--- src/rtl/qs_fifo_pkg.sv ---
// Shared constants and width helpers for qs_fifo and the blocks that sit in front of it.
//
// Contents:
//   clog2_min1(n)     ceil(log2(n)), never less than 1, so a one-entry index still has a bit
//   cnt_width(max)    width of a counter that must hold 0..max inclusive
//   Def*              default geometry used by the FIFO and its push arbiter
package qs_fifo_pkg;

  function automatic int unsigned clog2_min1(input int unsigned n);
    int unsigned r;
    r = $clog2(n);
    return (r == 0) ? 1 : r;
  endfunction

  function automatic int unsigned cnt_width(input int unsigned max_val);
    return clog2_min1(max_val + 1);
  endfunction

  localparam int unsigned DefDataW    = 8;
  localparam int unsigned DefNumReq   = 4;
  localparam int unsigned DefMaxBurst = 4;
  localparam int unsigned DefIdW      = clog2_min1(DefNumReq);
  localparam int unsigned DefCntW     = cnt_width(DefMaxBurst);

endpackage

--- src/rtl/qs_rr_picker.sv ---
// Combinational round-robin picker.
//
// Finds the first set bit of req, scanning upward from index start and wrapping modulo N.
//
// Ports:
//   req    in   N   request vector
//   start  in   W   index that is checked first
//   found  out  1   at least one request bit is set
//   idx    out  W   index of the winning request (0 when none)
module qs_rr_picker
  import qs_fifo_pkg::*;
#(
  parameter int unsigned N = 4,
  localparam int unsigned W = clog2_min1(N)
) (
  input  logic [N-1:0] req,
  input  logic [W-1:0] start,
  output logic         found,
  output logic [W-1:0] idx
);

  logic [N-1:0] rot;
  logic [W-1:0] off;
  int unsigned  sum;

  always_comb begin
    // Rotate so that bit 0 of rot corresponds to req[start].
    rot = '0;
    for (int i = 0; i < N; i++) begin
      rot[i] = req[W'((32'(start) + 32'(i)) % N)];
    end

    // Find-first: walking downward leaves the lowest set offset in off.
    found = |rot;
    off   = '0;
    for (int i = N - 1; i >= 0; i--) begin
      if (rot[i]) begin
        off = W'(i);
      end
    end

    // Unrotate back to an absolute producer index.
    sum = (32'(start) + 32'(off)) % N;
    idx = found ? W'(sum) : '0;
  end

endmodule

--- src/rtl/qs_fifo_push_arb.sv ---
// Round-robin write arbiter sharing one qs_fifo write port among NUM_REQ producers.
//
// A producer that wins a grant keeps the FIFO for up to MAX_BURST consecutive beats as long
// as it stays valid; afterwards the search resumes at the next producer in round-robin order.
// Handshake is zero-latency: all outputs are combinational from state and inputs.
//
// Ports:
//   clk            in   1               rising-edge clock
//   reset          in   1               asynchronous, active-high reset
//   req_valid_i    in   NUM_REQ         per-producer data valid
//   req_data_i     in   NUM_REQ*DATA_W  producer n data at [n*DATA_W +: DATA_W]
//   req_ready_o    out  NUM_REQ         one-hot (or zero): beat of producer n accepted
//   push_o         out  1               to FIFO push_i
//   push_data_o    out  DATA_W          to FIFO push_data_i
//   full_i         in   1               from FIFO full_o
//   grant_valid_o  out  1               a producer is granted this cycle
//   grant_id_o     out  ID_W            index of granted producer (0 when none)
module qs_fifo_push_arb
  import qs_fifo_pkg::*;
#(
  parameter int unsigned DATA_W    = DefDataW,
  parameter int unsigned NUM_REQ   = DefNumReq,
  parameter int unsigned MAX_BURST = DefMaxBurst,
  localparam int unsigned ID_W     = clog2_min1(NUM_REQ),
  localparam int unsigned CNT_W    = cnt_width(MAX_BURST)
) (
  input  logic                      clk,
  input  logic                      reset,
  input  logic [NUM_REQ-1:0]        req_valid_i,
  input  logic [NUM_REQ*DATA_W-1:0] req_data_i,
  output logic [NUM_REQ-1:0]        req_ready_o,
  output logic                      push_o,
  output logic [DATA_W-1:0]         push_data_o,
  input  logic                      full_i,
  output logic                      grant_valid_o,
  output logic [ID_W-1:0]           grant_id_o
);

  // owner_q: producer that made the most recent transfer.
  // burst_cnt_q: beats that owner has moved in its current burst (0 only after reset).
  logic [ID_W-1:0]  owner_q, owner_d;
  logic [CNT_W-1:0] burst_cnt_q, burst_cnt_d;

  logic [ID_W-1:0]  start_idx;
  logic [ID_W-1:0]  pick_idx;
  logic             pick_found;
  logic [ID_W-1:0]  grant;
  logic             locked;
  logic             xfer;

  // Search begins just after the current owner, so the owner is considered last.
  assign start_idx = (owner_q == ID_W'(NUM_REQ - 1)) ? '0 : owner_q + ID_W'(1);

  qs_rr_picker #(
    .N (NUM_REQ)
  ) u_picker (
    .req   (req_valid_i),
    .start (start_idx),
    .found (pick_found),
    .idx   (pick_idx)
  );

  // The lock is released the same cycle the owner drops valid or its count saturates,
  // so the picker result is used without a bubble. With MAX_BURST=1 it can never hold.
  assign locked = (burst_cnt_q != '0) && (burst_cnt_q < CNT_W'(MAX_BURST)) &&
                  req_valid_i[owner_q];

  assign grant = locked ? owner_q : pick_idx;

  always_comb begin
    grant_valid_o = pick_found && !reset;
    xfer          = grant_valid_o && !full_i;
    push_o        = xfer;
    grant_id_o    = grant_valid_o ? grant : '0;

    push_data_o = '0;
    req_ready_o = '0;
    for (int n = 0; n < NUM_REQ; n++) begin
      if (grant_valid_o && (grant == ID_W'(n))) begin
        push_data_o    = req_data_i[n*DATA_W +: DATA_W];
        req_ready_o[n] = xfer;
      end
    end
  end

  // State moves only on an actual transfer; a burst stalled by full_i keeps its count.
  always_comb begin
    owner_d     = owner_q;
    burst_cnt_d = burst_cnt_q;
    if (xfer) begin
      if (locked) begin
        burst_cnt_d = burst_cnt_q + CNT_W'(1);
      end else begin
        owner_d     = grant;
        burst_cnt_d = CNT_W'(1);
      end
    end
  end

  // Owner resets to the last index so producer 0 is searched first.
  always_ff @(posedge clk or posedge reset) begin
    if (reset) begin
      owner_q     <= ID_W'(NUM_REQ - 1);
      burst_cnt_q <= '0;
    end else begin
      owner_q     <= owner_d;
      burst_cnt_q <= burst_cnt_d;
    end
  end

endmodule

--- config.mk ---
export PLATFORM = asap7
export DESIGN_NAME = qs_fifo_push_arb
export DESIGN_NICKNAME = d
export VERILOG_FILES = /design/src/rtl/qs_fifo_pkg.sv /design/src/rtl/qs_rr_picker.sv /design/src/rtl/qs_fifo_push_arb.sv
export SDC_FILE = /design/constraint.sdc
export NUM_CORES = 1
export LEC_CHECK = 0
export BUFFER_PORTS_ARGS = -buffer_cell BUFx2_ASAP7_75t_R
export CORE_MARGIN = 1
export CORE_UTILIZATION = 50
export CORNER = WC
export DETAILED_ROUTE_END_ITERATION = 7
export PLACE_DENSITY = 0.91
export SLEW_MARGIN = 20
export SYNTH_ARGS = -nofsm -noshare
export SYNTH_HDL_FRONTEND = slang
export SYNTH_SLANG_ARGS = --single-unit
--- constraint.sdc ---
# times in ps, capacitances in fF
create_clock -name clk -period 630 [get_ports clk]
set_input_delay 63 -clock clk [delete_from_list [all_inputs] [get_ports clk]]
set_output_delay 63 -clock clk [all_outputs]
set_load 0.5 [all_outputs]
==> impl_results.md, run 1 <==
* Tightest Hold Check Type: input port to asynchronous set/reset pin
* Storage cell area at 1.90 µm²
* H-tree levels at 1
* Routed length on M2 at 159 µm
* DRC Markers at 0
* Max Clock Skew at 3.02 ps
* Wire length on M4 at 67 µm
* Clock Pin Slew Worst Setup and Hold Paths at 18 ps
* IO Pins at 55
* Global-route wire length before repair at 783 µm
* Total Power Consumption at 0.203 mW
* Total setup violations reported at the end of the flow at 0
* Clock Tree Buf Depth at 2
* Critical path fanouts, max at 18
* Summed area of non-filler cells in the final layout at 25.6 µm²
* Clock insertion delay at the later pin of the skew report at 51 ps
* Count of routing violations after the opening detailed-route iteration at 46
* RSZ-0062 raised after global routing: true
* Num rows at 22
* Count of yosys warnings during synthesis at 1
* Count of nets after finishing at 290
* Routed Antenna Nets at 0
* Horizontal extent of the die at 8.24 µm
* Syn avg cell area at 0.108 µm²
* Final hold violation count at 0
* CTS tree: built
* Floorplan core area at 36.9 µm²
* Pre-CTS setup slack at 22.4 ps
* Area of the die at 67.9 µm²
* Number of buffer cells added on primary ports at 54
* Filler cell count in the final layout at 193
* Reg2reg end: owner_q[0]
* Achievable Freq at 1620 MHz
* Clock buffer count from CTS at 3
* Leakage at 267 nW
* Sinks on the clock net at 5
* Final GP Congestion at 0.531
* Share of layout cells above drive strength 1 at 44.8%
* Clock root buffer: BUFx2_ASAP7_75t_R
* Uppermost layer routed: M5
* Gr ovfl total at 0
* Total cell area at the placement stage at 24.0 µm²
* Gate Count Post-Synth at 181
* Worst r2r src: owner_q[0]
* Post-synthesis cell type count at 32
* Area growth from synthesis to final layout at 31.5%
* Pin count of the biggest net entering global routing at 20
* Detailed-routed wire length on M3 at 266 µm
* Detail-routed net length per standard cell at 1.79 µm
* Area of the multi-input gates at 15.3 µm²
* Worst Path Required at 567 ps
* Minimum clock period at 617 ps
* Total routing resource utilization after global routing at 8.67%
* Endpoint arrival time on the critical path at 554 ps
* Vertical die dimension at 8.24 µm
* Ant diodes at 0
* Outcome: completed
* Fin Setup TNS at 0 ps
* Final Hold Slack at 51.5 ps
* Worst voltage drop across the vdd grid at 3370 µV
* Transition at the pin with the smallest max-transition slack at 170 ps
* Number of global-route vias before repair at 1889
* Count of state elements after synthesis at 5
* Nature of the critical path startpoint: flop
* DR vias/cell at 7.35
* Endpoint class of the critical path: output pin
* Via total after detailed routing at 2160
* Final critical-path setup slack at 12.6 ps
* Iteration count of the initial detailed-routing pass at 3
* Critical setup path kind: flop to output pin
* Max-slew headroom at 46.8%
* Post-detail-place hpwl at 374 µm
* Wire length after detailed routing at 525 µm
* Minimum setup slack among reg-to-reg paths at 167 ps
* Register area share after synthesis at 9.74%
* Starting density of the core at 52.8%
* Cell Pwr Density at 7920 nW/µm²
* FF-to-FF path depth at 7
* Final critical-path share of the clock period at 98.0%
* Number of maximum-capacitance constraint violations at 0
* Max-slew violation count at 0
* Netlist Area Pre-Place at 19.5 µm²
[where the power goes]
group,internal (mW),total (mW),switching (mW)
sequential,0.0126,0.0167,0.00407
clock,0.00494,0.00770,0.00276
combinational,0.0861,0.178,0.0918
[per-layer routing]
metal | GRT usage [%] | vias up
M1 | - | 825
M7 | 0 | -
M3 | 18.1 | 193
M4 | 1.60 | 28
M2 | 18.6 | 1114
M6 | 0 | 0
M5 | 3.67 | 0
[worst max path at each step]
stage	slack, ps	cells past startpoint	to	startpoint
floorplan	110	8	push_data_o[4]	owner_q[0]
global placement	35	8	push_data_o[1]	owner_q[0]
detailed placement	22	8	push_data_o[0]	owner_q[0]
CTS	2	7	push_data_o[0]	owner_q[0]
global route	-5	9	push_data_o[3]	owner_q[0]
finish	13	8	push_data_o[7]	owner_q[0]
[sequential cells by signal (all words and copies together), names as in the netlist]
| signal | flops |
|---|---|
| burst_cnt_q | 3 |
| owner_q | 2 |
[cells in the mapped netlist, drive strengths merged]
master	number	area, µm²
OA31	1	0.219
OA211	11	1.28
NOR2	8	0.700
OAI21	1	0.117
OR5	16	1.87
AOI221	1	0.204
OR4	3	0.306
OR2	1	0.0875
NAND2	20	1.75
INV	30	1.33
OR3	3	0.262
TIEHI	1	0.0437
AO221	10	1.59
AO32	8	0.933
AOI211	1	0.175
BUF	12	1.40
AOI21	2	0.233
AO22	1	0.146
DFFASRHQN	5	1.90
AND3	21	1.84
OA21	1	0.102
AO21	4	0.365
NOR3	2	0.321
NAND3	8	1.28
AND4	2	0.204
AND2	8	0.816
[critical path, cell delays in order, from the launching register on]
cell and delay (ps):
DFFASRHQNx1_ASAP7_75t_R 103, BUFx6f_ASAP7_75t_R 42, AND2x4_ASAP7_75t_R 30, AO22x2_ASAP7_75t_R 41, AO221x2_ASAP7_75t_R 87, OA31x2_ASAP7_75t_R 59, OA211x2_ASAP7_75t_R 52, AO221x2_ASAP7_75t_R 55
BUFx2_ASAP7_75t_R 31
[area by class of cell]
type	instances	area share [%]
inverter	30	5.24
sequential	5	7.41
tie	5	0.855
multi-input combinational	136	59.7
clock buffer	4	1.14
tap	44	5.01
timing repair buffer	70	20.6
[cell families after synthesis]
kind of cell,count (synthesis),synth area share [%]
simple gates,92,48.5
buf+inv,42,14.0
compound gates,41,27.6
flops,5,9.74
other cells,1,0.225
[repair_timing]
action	in CTS	in global routing
setup buffers	6	3
hold buffers	0	0
setup endpoints to repair	11	8
gates resized for setup	2	5
cloned	0	3
pin swaps	1	7
[cell usage in the layout (no fill, tap or decap), drive strengths merged]
cell type  instances
OA31               2
NAND3              8
DFFASRHQN          5
NOR3               2
OA211             11
AOI211             1
AO221             10
AO32               8
AND4               3
OR2                1
NAND2             20
BUF               74
AOI21              2
OAI21              1
AOI221             1
OA21               1
NOR2               8
AO22               1
AO21               5
OR4                3
OR5               16
AND2               8
AND3              21
OR3                3
INV               30
TIEHI              5
[metrics by stage]
stage	utilization [%]	instances
2_1_floorplan	-	185
3_3_place_gp	65.2	278
3_5_place_dp	65.2	278
4_1_cts	67.4	288
5_1_grt	69.4	294
6_report	69.4	294
No activity file was read; power rests on OpenSTA's default activity.
==> inputs of run 2 (changes only) <==
--- a/config.mk
+++ b/config.mk
@@ -11,7 +11,7 @@
 export CORNER = WC
 export DETAILED_ROUTE_END_ITERATION = 7
 export PLACE_DENSITY = 0.91
-export SLEW_MARGIN = 20
+export SLEW_MARGIN = 15
 export SYNTH_ARGS = -nofsm -noshare
 export SYNTH_HDL_FRONTEND = slang
 export SYNTH_SLANG_ARGS = --single-unit
==> constraint.sdc (replaced) <==
# times in ps, capacitances in fF
create_clock -name clk -period 630 [get_ports clk]
set_input_delay 126 -clock clk [delete_from_list [all_inputs] [get_ports clk]]
set_output_delay 126 -clock clk [all_outputs]
set_load 0.5 [all_outputs]
==> run 2 against run 1 <==
Net effect:
- the flow now finishes with violations (setup timing)
- utilization rose by 5.3 points
- hold slack improved by 32 ps
- clock power barely moved
- global-route usage rose by 0.71 points
- largest power group unchanged
==> impl_results.md, run 2 (synthesis results as in run 1) <==
* H-tree levels at 1 (unchanged)
* Total setup violations reported at the end of the flow at 13 (+13)
* Fin Setup TNS at -613 ps (-613 ps)
* Count of routing violations after the opening detailed-route iteration at 39 (-15%)
* Vertical die dimension at 8.24 µm (unchanged)
* Detail-routed net length per standard cell at 1.86 µm (+4.1%)
* Number of maximum-capacitance constraint violations at 0 (unchanged)
* Final GP Congestion at 0.538 (+1.4%)
* Endpoint arrival time on the critical path at 558 ps (+3 ps)
* Max-slew violation count at 0 (unchanged)
* IO Pins at 55 (unchanged)
* Final critical-path share of the clock period at 109% (+11 points)
* DR vias/cell at 7.20 (-2.1%)
* Pin count of the biggest net entering global routing at 17 (-15%)
* Leakage at 322 nW (+21%)
* Most common library cell in the layout ignoring fill and taps: BUFx2_ASAP7_75t_R
* Max FFs per register at 3 (unchanged)
* Global-route wire length before repair at 850 µm (+8.6%)
* Number of buffer cells added on primary ports at 54 (unchanged)
* Violated checks: setup timing
* Detailed-routed wire length on M3 at 289 µm (+8.6%)
* Number of global-route vias before repair at 2061 (+9.1%)
* Filler cell count in the final layout at 186 (-3.6%)
* Final Hold Slack at 83.9 ps (+32.4 ps)
* Max Clock Skew at 2.27 ps (-0.750 ps)
* Clock root buffer: BUFx2_ASAP7_75t_R
* Post-detail-place hpwl at 404 µm (+7.9%)
* Wire length after detailed routing at 580 µm (+10%)
* Endpoint class of the critical path: output pin
* Total routing resource utilization after global routing at 9.38% (+0.71 points)
* Nature of the critical path startpoint: flop
* RSZ-0062 raised after global routing: true
* Routed length on M2 at 179 µm (+13%)
* Tightest Hold Check Type: flop to flop
* Gr ovfl total at 0 (unchanged)
* Share of layout cells above drive strength 1 at 48.5% (+3.7 points)
* Final critical-path setup slack at -53.7 ps (-66.3 ps)
* Max-slew headroom at 66.2% (+19 points)
* Clock buffer count from CTS at 3 (unchanged)
* Critical setup path kind: flop to output pin
* Wire length on M4 at 69 µm (+3.0%)
* Floorplan core area at 36.9 µm² (unchanged)
* Largest registers ranked by flip-flop count: burst_cnt_q: 3 flops, owner_q: 2 flops
* Worst voltage drop across the vdd grid at 3180 µV (-5.6%)
* Worst Path Required at 504 ps (-63 ps)
* Iteration count of the initial detailed-routing pass at 4 (+1)
* Achievable Freq at 1460 MHz (-9.7%)
* Final hold violation count at 0 (unchanged)
* Number of hold buffers added after cts at 0 (unchanged)
* Clock insertion delay at the later pin of the skew report at 51 ps (about the same)
* Total Power Consumption at 0.232 mW (+14%)
* CTS tree: built
* Most flop-heavy register: burst_cnt_q
* Horizontal extent of the die at 8.24 µm (unchanged)
* Outcome: finished with violations
* DRC Markers at 0 (unchanged)
* Routed Antenna Nets at 0 (unchanged)
* Area growth from synthesis to final layout at 41.6%
* Clock Pin Slew Worst Setup and Hold Paths at 17 ps (about the same)
* Count of nets after finishing at 308 (+6.2%)
* Minimum clock period at 684 ps (+66.3 ps)
* FF-to-FF path depth at 9 (+2)
* Commonest non-fill, non-tap cells in the layout: 64 x BUFx2_ASAP7_75t_R, 29 x INVx1_ASAP7_75t_R, 21 x AND3x1_ASAP7_75t_R
* Clock Tree Buf Depth at 2 (unchanged)
* Starting density of the core at 52.8% (unchanged)
* Num rows at 22 (unchanged)
* Transition at the pin with the smallest max-transition slack at 108 ps (-62.2 ps)
* Number of stages on the worst hold path at 1
* Via total after detailed routing at 2245 (+3.9%)
* Cell Pwr Density at 8400 nW/µm² (+6.2%)
* Critical path fanouts, max at 9 (-9)
* Ant diodes at 0 (unchanged)
* Area of the die at 67.9 µm² (unchanged)
* Sinks on the clock net at 5 (unchanged)
-- run 2: stage by stage --
stage,area [µm²],utilization (%),instances,worst slack [ps]
5_1_grt,27.6,74.7,312,-65.1
3_3_place_gp,26.0,70.4,298,-9.91
4_1_cts,26.8,72.7,306,-49.3
2_1_floorplan,19.6,-,185,47.4
3_5_place_dp,26.0,70.4,298,-18.4
6_report,27.6,74.7,312,-53.7
-- run 2: report_power, final --
part | switching (mW) | internal, mW | total, mW
Combinational | 0.0980 | 0.109 | 0.208
Clock | 0.00274 | 0.00494 | 0.00768
Sequential | 0.00359 | 0.0126 | 0.0162
Total | 0.104 | 0.127 | 0.232
-- run 2: what timing repair did --
item / CTS / global route
gates cloned: 2 / 1
endpoints found under the hold margin: 0 / 0
setup buffers: 2 / 5
pin swaps: 24 / 3
endpoints found under the setup margin: 14 / 14
resized for setup: 13 / 9
-- run 2: layout make-up --
class	instances	area, µm²	share of cell area [%]
tap	44	1.28	4.66
sequential	5	1.90	6.88
multi-input combinational	134	15.0	54.3
inverter	30	1.33	4.81
timing repair buffer	90	7.58	27.5
clock buffer	4	0.292	1.06
tie	5	0.219	0.794
-- run 2: final timing paths --
path,startpoint,end,slack (ps)
worst min register to register,burst_cnt_q[2],burst_cnt_q[2],84
max in group asynchronous,reset,owner_q[1],423
worst min-delay path,burst_cnt_q[2],burst_cnt_q[2],84
worst max register to register,owner_q[0],owner_q[0],129
worst max-delay path,owner_q[0],push_data_o[0],-54
min in group asynchronous,reset,owner_q[0],159
-- run 2: critical path, stage by stage, from the launching register on --
cell and delay (ps):
DFFASRHQNx1_ASAP7_75t_R 105, BUFx3_ASAP7_75t_R 44, AND2x4_ASAP7_75t_R 31, AO22x2_ASAP7_75t_R 41, AO221x2_ASAP7_75t_R 67, OA31x2_ASAP7_75t_R 50
BUFx6f_ASAP7_75t_R 35, OA211x2_ASAP7_75t_R 48, AO221x2_ASAP7_75t_R 55, BUFx3_ASAP7_75t_R 29
-- run 2: per-layer routing --
| metal | vias up | track usage [%] | part of all wire, % |
|---|---|---|---|
| M7 | - | 0 | 0 |
| M2 | 1146 | 19.8 | 31 |
| M6 | 0 | 0 | 0 |
| M4 | 36 | 1.84 | 12 |
| M3 | 208 | 20.0 | 50 |
| M1 | 855 | - | - |
| M5 | 0 | 3.61 | 7.2 |
==> inputs of run 3 (changes only) <==
--- a/config.mk
+++ b/config.mk
@@ -5,12 +5,14 @@
 export SDC_FILE = /design/constraint.sdc
 export NUM_CORES = 1
 export LEC_CHECK = 0
+export ABC_AREA = 1
 export BUFFER_PORTS_ARGS = -buffer_cell BUFx2_ASAP7_75t_R
 export CORE_MARGIN = 1
 export CORE_UTILIZATION = 50
 export CORNER = WC
 export DETAILED_ROUTE_END_ITERATION = 7
-export PLACE_DENSITY = 0.91
+export PLACE_DENSITY = 0.92
+export SKIP_CTS_REPAIR_TIMING = 1
 export SLEW_MARGIN = 15
 export SYNTH_ARGS = -nofsm -noshare
 export SYNTH_HDL_FRONTEND = slang
==> run 3 against run 2 <==
Net effect:
- the run still ends with setup timing unresolved
- critical endpoint is now push_data_o[6]
- final cell count is 4.5% higher
- largest cell class unchanged
- clock skew increased by 1.1 ps
- synthesized cell count fell by 1.1%
- first-iteration DRC count fell by 77%
- synthesized area is 7.7% lower
- hold slack improved by 34 ps
- routed wire length fell by 13%
==> impl_results.md, run 3 <==
* CTS tree: built
* DR vias/cell at 5.81 (-19%)
* Simple-gate share of the synthesized area at 46.8% (-1.7 points)
* Leading post-synthesis cells by cell area: NOR2x1_ASAP7_75t_R 21%, OAI21x1_ASAP7_75t_R 14%, AOI21x1_ASAP7_75t_R 11%, DFFASRHQNx1_ASAP7_75t_R 11%, INVx1_ASAP7_75t_R 7.5%
* Slowest library cell on the worst path: DFFASRHQNx1_ASAP7_75t_R
* Endpoint class of the critical path: output pin
* Pin count of the biggest net entering global routing at 10 (-7)
* Count of nets after finishing at 324 (+5.2%)
* Critical path fanouts, max at 7 (-2)
* Area of the die at 63.9 µm² (-5.9%)
* Sinks on the clock net at 5 (unchanged)
* Achievable Freq at 1290 MHz (-12%)
* Gr ovfl total at 0 (unchanged)
* Fin Setup TNS at -1710 ps (-1098 ps)
* Starting density of the core at 53.3% (+0.57 points)
* Final GP Congestion at 0.499 (-7.2%)
* Critical Path Max Stage Delay at 114 ps (+9 ps)
* Largest family of logic cells by synthesized area: simple AND/OR/NAND/NOR gates
* Most flop-heavy register: burst_cnt_q
* Pre-CTS setup slack at -95.4 ps (-77.0 ps)
* Endpoint arrival time on the critical path at 649 ps (+92 ps)
* Minimum clock period at 775 ps (+91.7 ps)
* Critical path, cell by cell: BUFx6f -> XNOR2x2 -> NAND2x1 -> NAND2x1 -> NOR2x2 -> NAND2x2 -> NAND2x2 -> NOR2x2 -> BUFx6f -> NOR3x2 -> OAI21x1 -> BUFx3 -> NOR2x1 -> NOR2x1 -> OAI21x1 -> BUFx3
* Wire length on M4 at 33 µm (-52%)
* Max FFs per register at 3 (unchanged)
* Count of yosys warnings during synthesis at 1 (unchanged)
* Final critical-path setup slack at -145 ps (-91.7 ps)
* H-tree levels at 1 (unchanged)
* Syn avg cell area at 0.100 µm² (-6.7%)
* Global-route wire length before repair at 715 µm (-16%)
* Violated checks: setup timing
* M3 usage at 18.8% (-1.2 points)
* Gate Count Post-Synth at 179 (-1.1%)
* Tightest Hold Check Type: input port to asynchronous set/reset pin
* Clock insertion delay at the later pin of the skew report at 53 ps (+2 ps)
* Top FF cell, synth: DFFASRHQNx1_ASAP7_75t_R
* Summed area of non-filler cells in the final layout at 28.1 µm² (+2.1%)
* Storage cell area at 1.90 µm² (unchanged)
* Detailed-routed wire length on M3 at 277 µm (-4.2%)
* Commonest non-fill, non-tap cells in the layout: 80 x BUFx2_ASAP7_75t_R, 36 x NOR2x1_ASAP7_75t_R, 31 x INVx1_ASAP7_75t_R
* Worst r2r src: owner_q[0]
* Clock buffer count from CTS at 3 (unchanged)
* Post-layout utilization of the core at 83.5% (+8.8 points)
* Ant diodes at 0 (unchanged)
* Max-slew violation count at 0 (unchanged)
* Largest registers ranked by flip-flop count: burst_cnt_q: 3 flops, owner_q: 2 flops
* Most numerous cell in the Yosys netlist: NOR2x1_ASAP7_75t_R
* Kind of cell adding the most delay to the critical path: simple AND/OR/NAND/NOR gates
* Share of the synthesized area in compound gates (AO/OA/AOI/OAI) at 28.7% (+1.2 points)
* Minimum setup slack among reg-to-reg paths at 65 ps (-64 ps)
* Count of state elements after synthesis at 5 (unchanged)
* Crit. Startpoint: owner_q[0]
* Num rows at 21 (-4.5%)
* M4 demand-to-capacity share in global routing at 1.95% (+0.11 points)
* Filler cell count in the final layout at 141 (-24%)
* Via total after detailed routing at 1893 (-16%)
* Share of the synthesized netlist area taken by xor and xnor gates at 1.87% (+1.9 points)
* Transition at the pin with the smallest max-transition slack at 82.4 ps (-25.8 ps)
* Total cell area at the placement stage at 26.4 µm² (+1.6%)
* Post-detail-place hpwl at 407 µm (+0.77%)
* Max Clock Skew at 3.38 ps (+1.12 ps)
* Clock root buffer: BUFx2_ASAP7_75t_R
* Share of layout cells above drive strength 1 at 51.1% (+2.5 points)
* Area leader, netlist: NOR2x1_ASAP7_75t_R
* Register area share after synthesis at 10.6% (+0.81 points)
* Final critical-path share of the clock period at 123% (+15 points)
* Post-synthesis adder-cell area fraction at 0% (unchanged)
* Worst Path Required at 504 ps (about the same)
* Async set-or-reset flop fraction in the synthesized netlist at 100% (unchanged)
* List of most frequent post-synthesis cells: 43 x NOR2x1_ASAP7_75t_R, 31 x INVx1_ASAP7_75t_R, 22 x OAI21x1_ASAP7_75t_R
* Critical setup path kind: flop to output pin
* Number of global-route vias before repair at 1851 (-10%)
* Horizontal extent of the die at 7.99 µm (-3.0%)
* Floorplan core area at 33.7 µm² (-8.7%)
* Netlist Area Pre-Place at 18.0 µm² (-7.7%)
* Busiest metal layer after global routing: M3
* Final hold violation count at 0 (unchanged)
* Total routing resource utilization after global routing at 8.28% (-1.1 points)
* Wire length after detailed routing at 504 µm (-13%)
* IO Pins at 55 (unchanged)
* Clock Pin Slew Worst Setup and Hold Paths at 20 ps (+2 ps)
* Reg2reg end: burst_cnt_q[1]
* Most common library cell in the layout ignoring fill and taps: BUFx2_ASAP7_75t_R
* Iteration count of the initial detailed-routing pass at 2 (-2)
* Synth top area share at 20.9% (+11 points)
* Number of maximum-capacitance constraint violations at 0 (unchanged)
* CP Buf/Inv Count at 4 (+1)
* Count of routing violations after the opening detailed-route iteration at 9 (-77%)
* Post-synthesis cell type count at 24 (-25%)
* FF-to-FF path depth at 13 (+4)
* Vertical die dimension at 7.99 µm (-3.0%)
* Outcome: finished with violations
* Total setup violations reported at the end of the flow at 15 (+2)
* Area growth from synthesis to final layout at 56.6%
* Routed Antenna Nets at 0 (unchanged)
* Max-slew headroom at 74.2% (+8.0 points)
* Nature of the critical path startpoint: flop
* M2 routing resource usage after global routing at 14.9% (-4.9 points)
* DRC Markers at 0 (unchanged)
* Routed length on M2 at 156 µm (-13%)
* RSZ-0062 raised after global routing: true
* Detail-routed net length per standard cell at 1.55 µm (-17%)
* Area of the multi-input gates at 14.8 µm² (-1.4%)
* Number of buffer cells added on primary ports at 54 (unchanged)
* Clock Tree Buf Depth at 2 (unchanged)
run 3: routing by layer:
metal  share of wire, %  up-vias
M7                    0        -
M6                    0        0
M5                  7.3        0
M4                  6.5       47
M3                   55      125
M2                   31      967
M1                    -      754
run 3: per-stage QoR:
stage	hold slack, ps	cells
after floorplan	105	183
after global placement	111	318
after detailed placement	112	318
after CTS	112	322
after global routing	119	326
final	118	326
run 3: logic make-up (layout without fill, tap and decap cells):
group,count (synthesis),count (layout)
AOI/OAI and AO/OA,45,45
xor gates and xnor gates,2,2
buffers and inverters,39,140
DFF,5,5
other,1,5
and+or+nand+nor,87,87
run 3: worst max path at each step:
stage | to | cells past startpoint | slack (ps)
floorplan | push_data_o[0] | 13 | -42
global placement | push_data_o[2] | 13 | -85
detailed placement | push_data_o[6] | 13 | -95
CTS | push_data_o[6] | 14 | -153
global route | push_data_o[3] | 17 | -164
finish | push_data_o[6] | 16 | -145
run 3: cell type report:
cell class | instances | area share [%]
Timing Repair Buffer | 100 | 28.4
Sequential cell | 5 | 6.74
Tap cell | 42 | 4.35
Clock buffer | 4 | 1.04
Multi-Input combinational cell | 134 | 52.5
Inverter | 36 | 6.22
Tie cell | 5 | 0.778
run 3: worst reg2reg max path: stages, from the launching register on:
cell and delay [ps]:
DFFASRHQNx1_ASAP7_75t_R 114, BUFx6f_ASAP7_75t_R 47, XNOR2x2_ASAP7_75t_R 59, NAND2x1_ASAP7_75t_R 21
NAND2x1_ASAP7_75t_R 36, NOR2x2_ASAP7_75t_R 31, NAND2x2_ASAP7_75t_R 31, NAND2x2_ASAP7_75t_R 27
BUFx6f_ASAP7_75t_R 36, NOR2x2_ASAP7_75t_R 18, INVx1_ASAP7_75t_R 19, BUFx2_ASAP7_75t_R 41
AOI211x1_ASAP7_75t_R 24, AO21x1_ASAP7_75t_R 28
Power of run 3 is left out: the tool's default activity adds up to more than one toggle a clock period on the data nets, which glitch-free logic cannot reach.
